## config.mk

```make
export PLATFORM = asap7
export DESIGN_NAME = ex_shift_stage
export DESIGN_NICKNAME = d
export VERILOG_FILES = /design/src/rtl/ex_shift_stage.sv
export SDC_FILE = /design/constraint.sdc
export NUM_CORES = 1
export LEC_CHECK = 0
export BUFFER_PORTS_ARGS = -buffer_cell BUFx3_ASAP7_75t_R
export CAP_MARGIN = 20
export CORE_UTILIZATION = 51
export CORNER = WC
export CTS_CLUSTER_DIAMETER = 25
export DETAILED_ROUTE_END_ITERATION = 10
export GPL_ROUTABILITY_DRIVEN = 0
export HOLD_SLACK_MARGIN = 12.0
export PLACE_DENSITY = 0.83
export SYNTH_ARGS = -nofsm -noshare
export SYNTH_HDL_FRONTEND = slang
export SYNTH_SLANG_ARGS = --single-unit
```

## constraint.sdc

```tcl
# times in ps, capacitances in fF
create_clock -name clk -period 541 [get_ports clk]
set_clock_uncertainty 5 [all_clocks]
set_input_delay 81.15 -clock clk [delete_from_list [all_inputs] [get_ports clk]]
set_output_delay 81.15 -clock clk [all_outputs]
set_load 1 [all_outputs]
```

## src/rtl/ex_shift_stage.sv

```systemverilog
// ex_shift_stage: execute-stage slot for RV32I shift instructions.
//
// Takes decoded shift instructions from ID over valid/ready. Drives operands to an
// external combinational shifter (sh_A/sh_B/sh_op) and samples its result in the
// accept cycle. Captured results go into a 2-entry buffer (main + skid) that feeds
// WB over valid/ready.
//
// Ports:
//   clk, rst_n              clock, asynchronous active-low reset
//   in_valid/in_ready       ID handshake; in_ready is registered (= !skid_valid)
//   in_instr                raw instruction word, decoded combinationally
//   in_rs1/in_rs2/in_rd     operand values and destination index
//   sh_A/sh_B/sh_op         shifter operands; op 00 SLL, 01 SRL, 11 SRA
//   sh_result               shifter result, combinational from sh_A/sh_B/sh_op
//   out_valid/out_ready     WB handshake
//   out_rd/out_wdata        destination index and result (0 for illegal)
//   out_we/out_illegal      write enable (legal and rd != 0), illegal flag
//   perf_shift_cnt          retired legal shift count (only with SHIFT_PERF_CNT_EN)
//
// Optional feature macro: SHIFT_PERF_CNT_EN adds perf_shift_cnt and its counter.

module ex_shift_stage #(
  parameter int unsigned DATA_WIDTH = 32
) (
  input  logic                  clk,
  input  logic                  rst_n,
  input  logic                  in_valid,
  output logic                  in_ready,
  input  logic [31:0]           in_instr,
  input  logic [DATA_WIDTH-1:0] in_rs1,
  input  logic [DATA_WIDTH-1:0] in_rs2,
  input  logic [4:0]            in_rd,
  output logic [DATA_WIDTH-1:0] sh_A,
  output logic [DATA_WIDTH-1:0] sh_B,
  output logic [1:0]            sh_op,
  input  logic [DATA_WIDTH-1:0] sh_result,
  output logic                  out_valid,
  input  logic                  out_ready,
  output logic [4:0]            out_rd,
  output logic [DATA_WIDTH-1:0] out_wdata,
  output logic                  out_we,
  output logic                  out_illegal
`ifdef SHIFT_PERF_CNT_EN
  ,
  output logic [31:0]           perf_shift_cnt
`endif
);

  localparam logic [6:0] OPC_OP     = 7'b0110011;
  localparam logic [6:0] OPC_OP_IMM = 7'b0010011;
  localparam logic [2:0] F3_SLL     = 3'b001;
  localparam logic [2:0] F3_SRX     = 3'b101;
  localparam logic [6:0] F7_BASE    = 7'b0000000;
  localparam logic [6:0] F7_ARITH   = 7'b0100000;
  localparam logic [1:0] OP_SLL     = 2'b00;
  localparam logic [1:0] OP_SRL     = 2'b01;
  localparam logic [1:0] OP_SRA     = 2'b11;

  // ---------------------------------------------------------------------------
  // Decode
  // ---------------------------------------------------------------------------
  logic [6:0] w_opcode;
  logic [2:0] w_funct3;
  logic [6:0] w_funct7;
  logic       w_is_reg;
  logic       w_is_imm;
  logic       w_legal;
  logic [1:0] w_op;
  logic       w_unused_instr;

  assign w_opcode = in_instr[6:0];
  assign w_funct3 = in_instr[14:12];
  // For immediate forms this is instr[31:25], which must match exactly, so a set
  // bit 25 (a 6-bit RV64 shamt) falls out as illegal.
  assign w_funct7 = in_instr[31:25];
  assign w_is_reg = (w_opcode == OPC_OP);
  assign w_is_imm = (w_opcode == OPC_OP_IMM);

  // Register-index fields are irrelevant here; operand values arrive pre-read.
  assign w_unused_instr = ^{in_instr[19:15], in_instr[11:7]};

  always_comb begin
    w_legal = 1'b0;
    w_op    = OP_SLL;
    if (w_is_reg || w_is_imm) begin
      if (w_funct3 == F3_SLL && w_funct7 == F7_BASE) begin
        w_legal = 1'b1;
        w_op    = OP_SLL;
      end else if (w_funct3 == F3_SRX && w_funct7 == F7_BASE) begin
        w_legal = 1'b1;
        w_op    = OP_SRL;
      end else if (w_funct3 == F3_SRX && w_funct7 == F7_ARITH) begin
        w_legal = 1'b1;
        w_op    = OP_SRA;
      end
    end
  end

  always_comb begin
    sh_A = in_rs1;
    if (!w_legal) begin
      sh_B = '0;
    end else if (w_is_reg) begin
      sh_B = in_rs2;
    end else begin
      sh_B = {{(DATA_WIDTH-5){1'b0}}, in_instr[24:20]};
    end
    sh_op = w_legal ? w_op : OP_SLL;
  end

  // ---------------------------------------------------------------------------
  // Entry capture and 2-entry output buffer
  // ---------------------------------------------------------------------------
  logic                  r_main_valid;
  logic [4:0]            r_main_rd;
  logic [DATA_WIDTH-1:0] r_main_wdata;
  logic                  r_main_we;
  logic                  r_main_ill;
  logic                  r_skid_valid;
  logic [4:0]            r_skid_rd;
  logic [DATA_WIDTH-1:0] r_skid_wdata;
  logic                  r_skid_we;
  logic                  r_skid_ill;

  logic                  w_fire_in;
  logic                  w_fire_out;
  logic [DATA_WIDTH-1:0] w_ent_wdata;
  logic                  w_ent_we;
  logic                  w_ent_ill;

  // Registered ready: only a full skid can block, so no path from out_ready.
  assign in_ready   = !r_skid_valid;
  assign w_fire_in  = in_valid & in_ready;
  assign w_fire_out = r_main_valid & out_ready;

  assign w_ent_wdata = w_legal ? sh_result : '0;
  assign w_ent_we    = w_legal & (in_rd != 5'd0);
  assign w_ent_ill   = !w_legal;

  always_ff @(posedge clk or negedge rst_n) begin
    if (!rst_n) begin
      r_main_valid <= 1'b0;
      r_main_rd    <= '0;
      r_main_wdata <= '0;
      r_main_we    <= 1'b0;
      r_main_ill   <= 1'b0;
      r_skid_valid <= 1'b0;
      r_skid_rd    <= '0;
      r_skid_wdata <= '0;
      r_skid_we    <= 1'b0;
      r_skid_ill   <= 1'b0;
    end else if (w_fire_out) begin
      if (r_skid_valid) begin
        // Skid holds the older entry; promote it. in_ready was low, so no accept.
        r_main_rd    <= r_skid_rd;
        r_main_wdata <= r_skid_wdata;
        r_main_we    <= r_skid_we;
        r_main_ill   <= r_skid_ill;
        r_skid_valid <= 1'b0;
      end else if (w_fire_in) begin
        r_main_rd    <= in_rd;
        r_main_wdata <= w_ent_wdata;
        r_main_we    <= w_ent_we;
        r_main_ill   <= w_ent_ill;
      end else begin
        r_main_valid <= 1'b0;
      end
    end else if (w_fire_in) begin
      if (!r_main_valid) begin
        r_main_valid <= 1'b1;
        r_main_rd    <= in_rd;
        r_main_wdata <= w_ent_wdata;
        r_main_we    <= w_ent_we;
        r_main_ill   <= w_ent_ill;
      end else begin
        // Main is stalled; park the new entry so main stays stable.
        r_skid_valid <= 1'b1;
        r_skid_rd    <= in_rd;
        r_skid_wdata <= w_ent_wdata;
        r_skid_we    <= w_ent_we;
        r_skid_ill   <= w_ent_ill;
      end
    end
  end

  assign out_valid   = r_main_valid;
  assign out_rd      = r_main_rd;
  assign out_wdata   = r_main_wdata;
  assign out_we      = r_main_we;
  assign out_illegal = r_main_ill;

`ifdef SHIFT_PERF_CNT_EN
  logic [31:0] r_perf_cnt;

  // Counts retired legal shifts; wraps naturally at 32 bits.
  always_ff @(posedge clk or negedge rst_n) begin
    if (!rst_n) begin
      r_perf_cnt <= '0;
    end else if (w_fire_out && !r_main_ill) begin
      r_perf_cnt <= r_perf_cnt + 32'd1;
    end
  end

  assign perf_shift_cnt = r_perf_cnt;
`endif

endmodule

```

Word level (Yosys, flattened, before mapping). Cells that the tools add are included.

Bits in registers: 80. Bits of input ports: 137. Output and inout bits: 107.

Equality and inequality tests: 8. Multiplexer cells: 39. Bitwise operators: 4. Reduce and logical (&&, ||, !) cells: 15.

Operators by type and width (number): $mux W32 (8); $mux W5 (5); $mux W1 (21); $eq A7 B6 Y1 const B (2); $mux W2 (5); $reduce_and A3 Y1 (3); $eq A7 B5 Y1 const B (1); $logic_not A7 Y1 (1); $reduce_bool A2 Y1 (3); $reduce_bool A5 Y1 (1); $ne A2 B2 Y1 const B (2); $and A1 B1 Y1 (3); $eq A3 B1 Y1 const B (1); $eq A3 B3 Y1 const B (1); $logic_and A1 B1 Y1 (3); $logic_not A1 Y1 (2); $ne A2 B1 Y1 const B (1); $reduce_and A2 Y1 (1); $logic_or A1 B1 Y1 (1); $not A1 Y1 (1).

Logic depth before layout (Yosys ltp). Gate-level depths: netlist of the first run.

Depth in word-level cells: 10. Mapped depth: 8.

Least setup slack after synthesis of the first run. OpenSTA, ideal clock, no wires.

Path kind: input -> output. Start point: input port in_instr[27]. End point: output port sh_B[27]. Data arrival time: 332.8 ps. Data required time: 454.8 ps. Path slack: 122.1 ps. Stages on the path: 5. Path buffers: 1. Cell sequence: NOR2x1 AND5x2 AND5x2 BUFx6f AND3x2.

Word-level cells in the longest chain between the ends: 7. Elaborated cells on any way between the ends: 10.

Ends and longest elaborated chain: from (decl) (RTL line 29) `input logic [31:0] in_instr,`; $eq A7 B6 Y1 (RTL line 92) `end else if (w_funct3 == F3_SRX && w_funct7 == F7_ARITH) begin`; $logic_and A1 B1 Y1 (RTL line 92); $mux W1 (RTL line 92); $mux W1 (RTL line 89) `end else if (w_funct3 == F3_SRX && w_funct7 == F7_BASE) begin`; $mux W1 * (RTL line 86) `if (w_funct3 == F3_SLL && w_funct7 == F7_BASE) begin`; $mux W1 * (RTL line 85) `if (w_is_reg || w_is_imm) begin`; $mux W32 * (RTL line 101) `if (!w_legal) begin`; to (decl) (RTL line 34) `output logic [DATA_WIDTH-1:0] sh_B,`.

Mark *: on every way between the ends. The rest lies on a longest branch, timed or not.

Final worst setup path of the first run.
Start point: input port in_instr[27]. End point: output port sh_B[14].

Same word-level chain as after synthesis.

==> summary.json, run 1 <==
{
  "route": {
    "wire_per_inst_um": 2.07,
    "num_vias": 6010,
    "drc": 0,
    "routed_via_density": 7.08,
    "totalWireLength_mm": 1.76,
    "detail_route.iter0.violations": 117,
    "detail_route.first_pass.iterations": 4,
    "drt.antenna.violating_nets": 0
  },
  "clock_tree": {
    "cts_max_path_buffers": 2,
    "clock-sinks": 80,
    "post_cts_setup_buffer_count": 0,
    "clk-insertion-delay-late_ps": 93,
    "maximum_level_of_the_cts_h_tree": 3,
    "post_cts.resized_instances": 0,
    "cts.hold.buffers_added": 5,
    "clk_root_buffer_cell": "BUFx4",
    "cts_inserted_buffers": 9,
    "cts.clk_slew.worst_paths_ps": 35,
    "tritoncts": "done"
  },
  "floorplanning": {
    "fp.dieArea_um2": 203,
    "die_h_um": 14.3,
    "starting_density_of_the_core_pct": 51.6,
    "io_pins": 244,
    "core_region_area_um2": 148,
    "rows": 45,
    "die_x_um": 14.3
  },
  "sta": {
    "slew_headroom_pct": 29.3,
    "fin_hold_ws_ps": 19.6,
    "hold_violations": 0,
    "fin_setup_tns_ps": 0,
    "slew_viol_final": 0,
    "setup_viol": 0,
    "period_share_pct": 94.1,
    "tightestPinTransition_ps": 226,
    "timing.fmax_mhz": 1960,
    "worst_slack_ps": 31.9,
    "grt_setup_unrepaired": "false",
    "final.min_clock_period_ps": 509
  },
  "worst_setup_path": {
    "worstPathMaxFanout": 33,
    "timing.critical_path.slowest_cell_delay_ps": 133,
    "endpoint_arrival_time_on_the_critical_path_ps": 423,
    "critPathLaunchType": "input port",
    "path_cells": "BUFx3 -> NOR2x1 -> AND5x2 -> AND5x2 -> AND3x2 -> BUFx3",
    "reg2regPathDepth": 4,
    "end_kind": "output pin",
    "timing.critical_path.slowest_stage_cell": "AND5x2",
    "worst-setup-path-type": "input port to output pin",
    "worstPathRequired_ps": 455
  },
  "power": {
    "power_switching_share_pct": 34.5,
    "clock_power_share_pct": 14.2,
    "power.density_mw_per_mm2": 6610,
    "internal_power_mw": 0.392,
    "ir_worst_vdd_v": 0.00163,
    "power_frac_comb_pct": 51.8,
    "share_seq_of_total_power_pct": 34.0,
    "total_switching_power_mw": 0.207,
    "static-leakage-power_nw": 1000
  },
  "grt": {
    "grt_pass1_vias": 5647,
    "global_route.overflow_total": 0,
    "grt_start_max_net_pins": 49,
    "grt_first_pass_wirelength_mm": 2.79,
    "gr-usage-all-layers_pct": 10.4
  },
  "logic_synthesis": {
    "netlist_instances": 594,
    "ys_seq_elements": 80,
    "yosysUniqueCellTypes": 30,
    "synth-warning-count": 1,
    "mappedNetlistArea_um2": 76.5,
    "synth_comb_area_leader": "simple AND/OR/NAND/NOR gates",
    "synth_adder_area_share_pct": 0,
    "post_synth_and_or_nand_nor_area_fraction_pct": 25.8,
    "synth_xor_xnor_area_share_pct": 0,
    "synth_compound_gate_area_share_pct": 18.0,
    "ys_seq_area_share_pct": 39.6,
    "postSynthAreaPerCell_um2": 0.129
  },
  "run": {
    "count_of_max_cap_constraint_violations": 0
  },
  "placed_design": {
    "dp.final_hpwl_mm": 1.27,
    "numPortBuffers": 169,
    "post-place-ws_ps": 32.6
  },
  "layout": {
    "layout-area-overhead-vs-synth_pct": 18.6,
    "num-fill-cells": 772,
    "drive_gt1_share_pct": 38.1,
    "final_nets": 892,
    "post-route-util_pct": 61.2,
    "antenna-diode-count": 0
  },
  "outcome": {
    "status": "completed"
  },
  "min_path": {
    "worst_hold_path_type": "input port to asynchronous set/reset pin"
  }
}
[Yosys cell counts (all sizes together)]
master / instances / share of area (%)
DFFASRHQN: 80 / 40
NOR2: 44 / 5.2
TIEHI: 1 / 0.057
INV: 57 / 3.3
OR5: 1 / 0.15
AND4: 73 / 9.7
AND5: 4 / 1.3
BUF: 118 / 13
OR2: 1 / 0.11
OA211: 32 / 4.9
OR3: 1 / 0.11
NAND3: 1 / 0.38
AOI21: 7 / 1.1
OA31: 1 / 0.29
AO21: 85 / 9.7
OAI21: 1 / 0.15
NAND2: 34 / 3.9
OA21: 13 / 1.7
AND3: 35 / 4.5
AO221: 1 / 0.19
AND2: 4 / 0.53
[layout make-up]
cell class | count | area (um2) | share of cell area [%]
clock buffers | 13 | 1.52 | 1.67
clock inverters | 2 | 0.160 | 0.177
inverters | 57 | 2.55 | 2.81
multi-input cells | 338 | 33.6 | 37.0
flip-flops and latches | 80 | 30.3 | 33.4
well taps | 90 | 2.62 | 2.89
tie cells | 80 | 3.50 | 3.85
repair buffers | 189 | 16.5 | 18.2
[worst max-delay path: cells and delay by family]
family / cells / cell delay (ps)
simple gates: 4 / 286
buf+inv: 2 / 50
[logic make-up (layout without fill, tap and decap cells)]
logic type,count (synthesis),count (layout)
and+or+nand+nor,198,198
DFF,80,80
AOI/OAI and AO/OA,140,140
buffers and inverters,175,261
other,1,80
[placed cells by master (no fill, tap or decap), types with 3 or more instances in the layout]
cell,count
INVx1,54
AOI21x1,7
TIEHIx1,80
AND5x2,3
AO21x1,84
NAND2x1,34
NOR2x1,42
BUFx2,14
OA211x2,32
AND4x1,73
BUFx8,3
AND3x1,11
AND2x2,3
AND3x2,24
DFFASRHQNx1,80
BUFx4,9
BUFx3,172
OA21x2,13
[per-layer routing]
metal	up-vias	global-route usage [%]	routed length (um)
M7	-	0	0
M6	0	0.0624	0
M5	6	4.44	93
M4	136	5.49	277
M3	518	20.3	815
M2	3128	20.9	567
M1	2222	-	-
[metrics by stage]
stage	instances	total power [mW]	area, um2
floorplan	673	0.507	80.0
global placement	828	0.513	88.7
detailed placement	828	0.518	88.7
CTS	848	0.602	90.7
global route	849	0.625	90.8
finish	849	0.600	90.8
[registers in the layout, summed over array words and instances (netlist names), 5 cells and up]
register	cells
out_rd	5
r_skid_rd	5
r_skid_wdata	32
out_wdata	32
[worst paths after layout]
path | slack [ps] | from | end
worst max-delay path | 32 | in_instr[27] | sh_B[14]
worst min-delay path | 20 | rst_n | out_wdata[8]
worst max register to register | 37 | r_skid_valid | out_wdata[21]
worst min register to register | 99 | out_illegal | out_illegal
max in group asynchronous | 357 | rst_n | r_skid_wdata[29]
min in group clk | 27 | sh_result[27] | r_skid_wdata[27]
[power groups by stage]
stage               registers [mW]  clock network (mW)  logic, mW
finish                       0.204              0.0852      0.311
global placement             0.206                   0      0.306
floorplan                    0.205                   0      0.301
CTS                          0.204              0.0860      0.312
global route                 0.206              0.0907      0.328
detailed placement           0.208                   0      0.310
No activity file was read; power rests on OpenSTA's default activity.
==> inputs of run 2 (changes only) <==
--- a/config.mk
+++ b/config.mk
@@ -7,13 +7,13 @@
 export LEC_CHECK = 0
 export BUFFER_PORTS_ARGS = -buffer_cell BUFx3_ASAP7_75t_R
 export CAP_MARGIN = 20
-export CORE_UTILIZATION = 51
+export CORE_UTILIZATION = 54
 export CORNER = WC
 export CTS_CLUSTER_DIAMETER = 25
 export DETAILED_ROUTE_END_ITERATION = 10
 export GPL_ROUTABILITY_DRIVEN = 0
 export HOLD_SLACK_MARGIN = 12.0
-export PLACE_DENSITY = 0.83
+export PLACE_DENSITY = 0.87
 export SYNTH_ARGS = -nofsm -noshare
 export SYNTH_HDL_FRONTEND = slang
 export SYNTH_SLANG_ARGS = --single-unit
==> constraint.sdc (replaced) <==
# times in ps, capacitances in fF
create_clock -name clk -period 640 [get_ports clk]
set_clock_uncertainty 5 [all_clocks]
set_input_delay 96 -clock clk [delete_from_list [all_inputs] [get_ports clk]]
set_output_delay 96 -clock clk [all_outputs]
set_load 1 [all_outputs]
==> run 2 against run 1 <==
- clock power fell by 14%
- core utilization increased by 4.3 points
- register-to-register slack gained 97 ps
- power decreased by 16%
- die area fell by 4.8%
- final cell count decreased by 1.3%
- first-iteration DRC count is 41% higher
- flip-flop and latch count unchanged
- sequential power decreased by 16%
- critical path depth stayed put
- global-route usage is 0.56 points higher
- clock-buffer cell count stayed put
- critical endpoint is now sh_B[30]
- largest cell class unchanged
==> summary.json, run 2 (synthesized netlist as in run 1, its figures left out) <==
{
  "clock_tree": {
    "cts.hold.buffers_added": {"value": 0, "change": "-5"},
    "cts_inserted_buffers": {"value": 9, "change": "unchanged"},
    "post_cts_setup_buffer_count": {"value": 0, "change": "unchanged"},
    "clock-sinks": {"value": 80, "change": "unchanged"},
    "clk-insertion-delay-late": {"value": 91, "unit": "ps", "change": "-2 ps"},
    "cts.clk_slew.worst_paths": {"value": 35, "unit": "ps", "change": "about the same"},
    "post_cts.resized_instances": {"value": 0, "change": "unchanged"},
    "cts_max_path_buffers": {"value": 2, "change": "unchanged"},
    "clk_root_buffer_cell": "BUFx4",
    "tritoncts": "done",
    "maximum_level_of_the_cts_h_tree": {"value": 3, "change": "unchanged"}
  },
  "route": {
    "m2Wirelength": {"value": 545, "unit": "um", "change": "-3.9%"},
    "totalWireLength": {"value": 1.74, "unit": "mm", "change": "-0.97%"},
    "num_vias": {"value": 5890, "change": "-2.0%"},
    "m4_wirelength": {"value": 286, "unit": "um", "change": "+3.2%"},
    "drc": {"value": 0, "change": "unchanged"},
    "routed_via_density": {"value": 7.03, "change": "-0.71%"},
    "drt.antenna.violating_nets": {"value": 0, "change": "unchanged"},
    "detail_route.first_pass.iterations": {"value": 4, "change": "unchanged"},
    "wire_per_inst": {"value": 2.07, "unit": "um", "change": "+0.33%"},
    "m3RoutedLength": {"value": 822, "unit": "um", "change": "+0.86%"},
    "detail_route.iter0.violations": {"value": 165, "change": "+41%"}
  },
  "layout": {
    "antenna-diode-count": {"value": 0, "change": "unchanged"},
    "drive_gt1_share": {"value": 37.5, "unit": "%", "change": "-0.58 points"},
    "layout_common_cells": "171 x BUFx3, 84 x AO21x1, 80 x DFFASRHQNx1, 80 x TIEHIx1, 73 x AND4x1",
    "final_nets": {"value": 885, "change": "-0.78%"},
    "num-fill-cells": {"value": 709, "change": "-8.2%"},
    "area.sequential": {"value": 30.3, "unit": "um2", "change": "unchanged"},
    "layout_commonest_cell": "BUFx3",
    "multiInputGateArea": {"value": 33.6, "unit": "um2", "change": "unchanged"},
    "layout-area-overhead-vs-synth_pct": 17.5,
    "post-route-util": {"value": 65.5, "unit": "%", "change": "+4.3 points"}
  },
  "sta": {
    "slew_viol_final": {"value": 0, "change": "unchanged"},
    "grt_setup_unrepaired": "false",
    "final.min_clock_period_ps": 539,
    "timing.fmax_mhz": 1860,
    "hold_violations": {"value": 0, "change": "unchanged"},
    "tightestPinTransition": {"value": 255, "unit": "ps", "change": "+29.1 ps"},
    "slew_headroom": {"value": 20.2, "unit": "%", "change": "-9.1 points"},
    "setup_viol": {"value": 0, "change": "unchanged"},
    "period_share_pct": 84.2,
    "fin_setup_tns": {"value": 0, "unit": "ps", "change": "unchanged"}
  },
  "min_path": {
    "min_from": "in_valid",
    "timing.hold.worst_path_depth": 2,
    "worst_hold_path_type": "input port to register",
    "worst_hold_path.endpoint": "out_valid"
  },
  "grt": {
    "gr-usage-all-layers": {"value": 10.9, "unit": "%", "change": "+0.56 points"},
    "grt_first_pass_wirelength": {"value": 2.76, "unit": "mm", "change": "-0.86%"},
    "grt_pass1_vias": {"value": 5765, "change": "+2.1%"},
    "global_route.overflow_total": {"value": 0, "change": "unchanged"},
    "grt_start_max_net_pins": {"value": 46, "change": "-6.1%"}
  },
  "floorplanning": {
    "rows": {"value": 43, "change": "-4.4%"},
    "io_pins": {"value": 244, "change": "unchanged"},
    "core_region_area": {"value": 137, "unit": "um2", "change": "-7.4%"},
    "starting_density_of_the_core": {"value": 55.8, "unit": "%", "change": "+4.1 points"},
    "fp.dieArea": {"value": 193, "unit": "um2", "change": "-4.8%"},
    "die_x": {"value": 13.9, "unit": "um", "change": "-2.4%"},
    "die_h": {"value": 13.9, "unit": "um", "change": "-2.4%"}
  },
  "worst_setup_path": {
    "endpoint_arrival_time_on_the_critical_path": {"value": 438, "unit": "ps", "change": "+15 ps"},
    "reg2regPathDepth": {"value": 4, "change": "unchanged"},
    "setup.reg_to_reg.worst_slack": {"value": 134, "unit": "ps", "change": "+97 ps"},
    "rr_endpoint": "out_wdata[27]",
    "setup.worst_path.start": "in_instr[27]",
    "critical_path.reg2reg.startpoint": "r_skid_valid",
    "worst-setup-path-type": "input port to output pin",
    "end_kind": "output pin",
    "worstPathMaxFanout": {"value": 33, "change": "unchanged"},
    "critPathLaunchType": "input port",
    "worstPathRequired": {"value": 539, "unit": "ps", "change": "+84 ps"}
  },
  "placed_design": {
    "dp.final_hpwl": {"value": 1.24, "unit": "mm", "change": "-2.3%"},
    "numPortBuffers": {"value": 169, "change": "unchanged"}
  },
  "power": {
    "power.density": {"value": 5640, "unit": "mW/mm2", "change": "-15%"},
    "ir_worst_vdd": {"value": 0.00236, "unit": "V", "change": "+45%"},
    "static-leakage-power": {"value": 986, "unit": "nW", "change": "-1.6%"}
  },
  "run": {
    "count_of_max_cap_constraint_violations": {"value": 0, "change": "unchanged"}
  },
  "outcome": {
    "status": "completed"
  }
}
[run 2: worst max-delay path by stage]
stage               end  slack (ps)  cells after the start
4_1_cts        sh_B[30]         104                      6
5_1_grt        sh_B[30]          91                      6
6_report       sh_B[30]         101                      6
2_1_floorplan  sh_B[27]         191                      5
3_5_place_dp   sh_B[30]         106                      6
3_3_place_gp   sh_B[21]         112                      6
[run 2: stage by stage]
step	hold WS, ps	cells	total power, mW	cell area (um2)	setup slack (ps)
global placement	95.8	822	0.432	88.2	112
CTS	17.5	837	0.508	89.9	104
detailed placement	96.1	822	0.436	88.2	106
global route	21.6	838	0.527	90.0	91.2
finish	28.1	838	0.507	90.0	101
floorplan	62.8	673	0.428	80.0	191
[run 2: worst max-delay path: stages]
cell and delay (ps):
BUFx3 22, NOR2x1 23, AND5x2 66, AND5x2 132, AND3x2 64, BUFx3 28
[run 2: layer usage]
| metal | vias up | GRT usage (%) | share of wire, % |
|---|---|---|---|
| M1 | 2208 | - | - |
| M2 | 3011 | 22.8 | 31 |
| M3 | 534 | 21.6 | 47 |
| M4 | 121 | 5.19 | 16 |
| M5 | 16 | 4.20 | 4.7 |
| M6 | 0 | 0.359 | 0.17 |
| M7 | - | 0 | 0 |
[run 2: power by group]
part | internal (mW) | switching [mW]
Combinational | 0.141 | 0.119
Clock | 0.0353 | 0.0380
Sequential | 0.155 | 0.0173
Total | 0.331 | 0.175
[run 2: final cells by class]
type                    count  share of cell area (%)
clock buffers              13                    1.72
clock inverters             2                   0.162
inverters                  57                    2.84
multi-input cells         338                    37.3
flip-flops and latches     80                    33.7
well taps                  86                    2.79
tie cells                  80                    3.89
repair buffers            182                    17.6
==> inputs of run 3 (changes only) <==
--- a/config.mk
+++ b/config.mk
@@ -7,13 +7,13 @@
 export LEC_CHECK = 0
 export BUFFER_PORTS_ARGS = -buffer_cell BUFx3_ASAP7_75t_R
 export CAP_MARGIN = 20
-export CORE_UTILIZATION = 54
+export CORE_UTILIZATION = 46
 export CORNER = WC
 export CTS_CLUSTER_DIAMETER = 25
 export DETAILED_ROUTE_END_ITERATION = 10
 export GPL_ROUTABILITY_DRIVEN = 0
 export HOLD_SLACK_MARGIN = 12.0
-export PLACE_DENSITY = 0.87
+export PLACE_DENSITY = 0.79
 export SYNTH_ARGS = -nofsm -noshare
 export SYNTH_HDL_FRONTEND = slang
 export SYNTH_SLANG_ARGS = --single-unit
==> constraint.sdc (replaced) <==
# times in ps, capacitances in fF
create_clock -name clk -period 430 [get_ports clk]
set_clock_uncertainty 5 [all_clocks]
set_input_delay 64.5 -clock clk [delete_from_list [all_inputs] [get_ports clk]]
set_output_delay 64.5 -clock clk [all_outputs]
set_load 1 [all_outputs]
==> run 3 against run 2 <==
- power grew 51%
- combinational power is 55% higher
- register-to-register slack worse by 120 ps
- core utilization fell by 7.4 points
- routed wire length increased by 4.1%
==> summary.json, run 3 (synthesized netlist as in run 1, its figures left out) <==
{
  "placed_design": {
    "dp.final_hpwl": {"value": 1.32, "unit": "mm", "change": "+6.2%"},
    "numPortBuffers": {"value": 169, "change": "unchanged"},
    "place_area": {"value": 90.4, "unit": "um2", "change": "+2.4%"},
    "placed_cells": {"value": 845, "change": "+2.8%"}
  },
  "clock_tree": {
    "clk-insertion-delay-late": {"value": 92, "unit": "ps", "change": "about the same"},
    "tritoncts": "done",
    "cts.clk_slew.worst_paths": {"value": 34, "unit": "ps", "change": "about the same"},
    "clk_root_buffer_cell": "BUFx4",
    "maximum_level_of_the_cts_h_tree": {"value": 3, "change": "unchanged"},
    "cts_max_path_buffers": {"value": 2, "change": "unchanged"},
    "post_cts_setup_buffer_count": {"value": 0, "change": "unchanged"},
    "clock-sinks": {"value": 80, "change": "unchanged"},
    "cts_inserted_buffers": {"value": 9, "change": "unchanged"}
  },
  "layout": {
    "layout-area-overhead-vs-synth_pct": 23.9,
    "design_area": {"value": 94.8, "unit": "um2", "change": "+5.4%"},
    "num-fill-cells": {"value": 862, "change": "+22%"},
    "final_cells": {"value": 898, "change": "+7.2%"},
    "final_nets": {"value": 937, "change": "+5.9%"},
    "layout_commonest_cell": "BUFx3",
    "antenna-diode-count": {"value": 0, "change": "unchanged"},
    "drive_gt1_share": {"value": 41.5, "unit": "%", "change": "+4.0 points"},
    "layout_common_cells": "173 x BUFx3, 84 x AO21x1, 80 x DFFASRHQNx1, 80 x TIEHIx1, 73 x AND4x1"
  },
  "worst_setup_path": {
    "path_cells": "BUFx3 -> NOR2x1 -> AND5x2 -> AND5x2 -> BUFx6f -> AND3x2 -> BUFx3",
    "end_kind": "output pin",
    "timing.critical_path.slowest_cell_delay": {"value": 63, "unit": "ps", "change": "-69 ps"},
    "worstPathMaxFanout": {"value": 20, "change": "-39%"},
    "kind_of_cell_adding_the_most_delay_to_the_critical_path": "simple AND/OR/NAND/NOR gates",
    "cp.buffers_inverters": {"value": 3, "change": "+1"},
    "worst-setup-path-type": "input port to output pin",
    "worstPathRequired": {"value": 361, "unit": "ps", "change": "-179 ps"},
    "critPathLaunchType": "input port",
    "endpoint_arrival_time_on_the_critical_path": {"value": 348, "unit": "ps", "change": "-90 ps"},
    "timing.critical_path.slowest_stage_cell": "AND5x2"
  },
  "grt": {
    "grt_start_max_net_pins": {"value": 47, "change": "+2.2%"},
    "global_route.overflow_total": {"value": 0, "change": "unchanged"},
    "grt_first_pass_wirelength": {"value": 2.85, "unit": "mm", "change": "+3.1%"},
    "grt_pass1_vias": {"value": 5855, "change": "+1.6%"},
    "gr-usage-all-layers": {"value": 9.73, "unit": "%", "change": "-1.2 points"}
  },
  "sta": {
    "timing.fmax_mhz": 2400,
    "final.min_clock_period_ps": 417,
    "slew_viol_final": {"value": 0, "change": "unchanged"},
    "period_share_pct": 97.1,
    "grt_setup_unrepaired": "false",
    "setup_viol": {"value": 0, "change": "unchanged"},
    "fin_setup_tns": {"value": 0, "unit": "ps", "change": "unchanged"},
    "tightestPinTransition": {"value": 166, "unit": "ps", "change": "-89.2 ps"},
    "slew_headroom": {"value": 48.1, "unit": "%", "change": "+28 points"},
    "hold_violations": {"value": 0, "change": "unchanged"}
  },
  "route": {
    "drc": {"value": 0, "change": "unchanged"},
    "drt.antenna.violating_nets": {"value": 0, "change": "unchanged"},
    "totalWireLength": {"value": 1.81, "unit": "mm", "change": "+4.1%"},
    "detail_route.first_pass.iterations": {"value": 4, "change": "unchanged"},
    "routed_via_density": {"value": 6.84, "change": "-2.6%"},
    "num_vias": {"value": 6145, "change": "+4.3%"},
    "detail_route.iter0.violations": {"value": 160, "change": "-3.0%"},
    "wire_per_inst": {"value": 2.01, "unit": "um", "change": "-2.9%"}
  },
  "power": {
    "power_switching_share": {"value": 34.3, "unit": "%", "change": "-0.19 points"},
    "power.density": {"value": 8080, "unit": "mW/mm2", "change": "+43%"},
    "power_frac_comb": {"value": 52.8, "unit": "%", "change": "+1.2 points"},
    "internal_power": {"value": 0.502, "unit": "mW", "change": "+52%"},
    "total_switching_power": {"value": 0.262, "unit": "mW", "change": "+50%"},
    "ir_worst_vdd": {"value": 0.00222, "unit": "V", "change": "-5.9%"},
    "clock_power_share": {"value": 14.0, "unit": "%", "change": "-0.5 points"},
    "share_seq_of_total_power": {"value": 33.3, "unit": "%", "change": "-0.7 points"},
    "static-leakage-power": {"value": 1090, "unit": "nW", "change": "+10%"}
  },
  "floorplanning": {
    "fp.dieArea": {"value": 222, "unit": "um2", "change": "+15%"},
    "die_h": {"value": 14.9, "unit": "um", "change": "+7.1%"},
    "rows": {"value": 47, "change": "+9.3%"},
    "die_x": {"value": 14.9, "unit": "um", "change": "+7.1%"},
    "starting_density_of_the_core": {"value": 46.9, "unit": "%", "change": "-8.8 points"},
    "io_pins": {"value": 244, "change": "unchanged"},
    "core_region_area": {"value": 163, "unit": "um2", "change": "+19%"}
  },
  "run": {
    "count_of_max_cap_constraint_violations": {"value": 0, "change": "unchanged"}
  },
  "min_path": {
    "worst_hold_path_type": "input port to register"
  },
  "outcome": {
    "status": "completed"
  }
}
[run 3: changes by cell type in the layout (fill, tap and decap cells not counted), sizes merged]
cell	change
BUF	+52
[run 3: timing repair]
item | CTS | global route
endpoints found under the setup margin | 6 | 26
hold buffers | 22 | 16
gates resized for setup | 1 | 0
pin swaps | 0 | 1
hold endpoints to repair | 52 | 16
[run 3: cell type report]
type	instances	area, um2	share of cell area [%]
Sequential cell	80	30.3	32.0
Tap cell	94	2.74	2.89
Tie cell	80	3.50	3.69
Inverter	57	2.55	2.69
Clock buffer	13	1.52	1.60
Clock inverter	2	0.160	0.169
Multi-Input combinational cell	338	33.6	35.4
Timing Repair Buffer	234	20.4	21.6
[run 3: metal layers]
| metal | GRT usage [%] | routed length, um | share of wire (%) |
|---|---|---|---|
| M4 | 4.90 | 266 | 15 |
| M3 | 19.3 | 864 | 48 |
| M5 | 2.55 | 68 | 3.8 |
| M7 | 0 | 0 | 0 |
| M6 | 0.427 | 5 | 0.28 |
| M2 | 20.6 | 604 | 33 |
[run 3: final timing paths]
path / depth (start not counted) / slack (ps) / start / endpoint
worst max-delay path: 7 / 13 / in_instr[27] / sh_B[18]
worst min-delay path: 3 / 17 / sh_result[23] / r_skid_wdata[23]
worst max register to register: 5 / 17 / r_skid_valid / out_we
worst min register to register: 2 / 96 / out_illegal / out_illegal
max in group asynchronous: 4 / 243 / rst_n / r_skid_wdata[16]
min in group asynchronous: 3 / 32 / rst_n / r_skid_wdata[20]
[run 3: stage by stage]
stage	util (%)	power [mW]	setup WS (ps)	hold slack [ps]
2_1_floorplan	-	0.637	25.0	31.3
3_3_place_gp	55.4	0.653	2.26	93.5
3_5_place_dp	55.4	0.658	0.218	95.5
4_1_cts	57.4	0.768	0.0507	12.3
5_1_grt	58.1	0.798	0.363	12.3
6_report	58.1	0.766	12.7	16.6
[run 3: power groups by stage]
stage | registers (mW) | clock network (mW) | logic [mW]
after CTS | 0.255 | 0.109 | 0.403
after detailed placement | 0.259 | 0 | 0.399
after floorplan | 0.258 | 0 | 0.379
after global routing | 0.258 | 0.115 | 0.426
after global placement | 0.258 | 0 | 0.394
final | 0.255 | 0.107 | 0.404
[run 3: tightest hold or removal path: cells and delay by family]
kind                   cells  cell delay (ps)
AOI/OAI and AO/OA          1               29
buffers and inverters      1               22
and+or+nand+nor            1               21
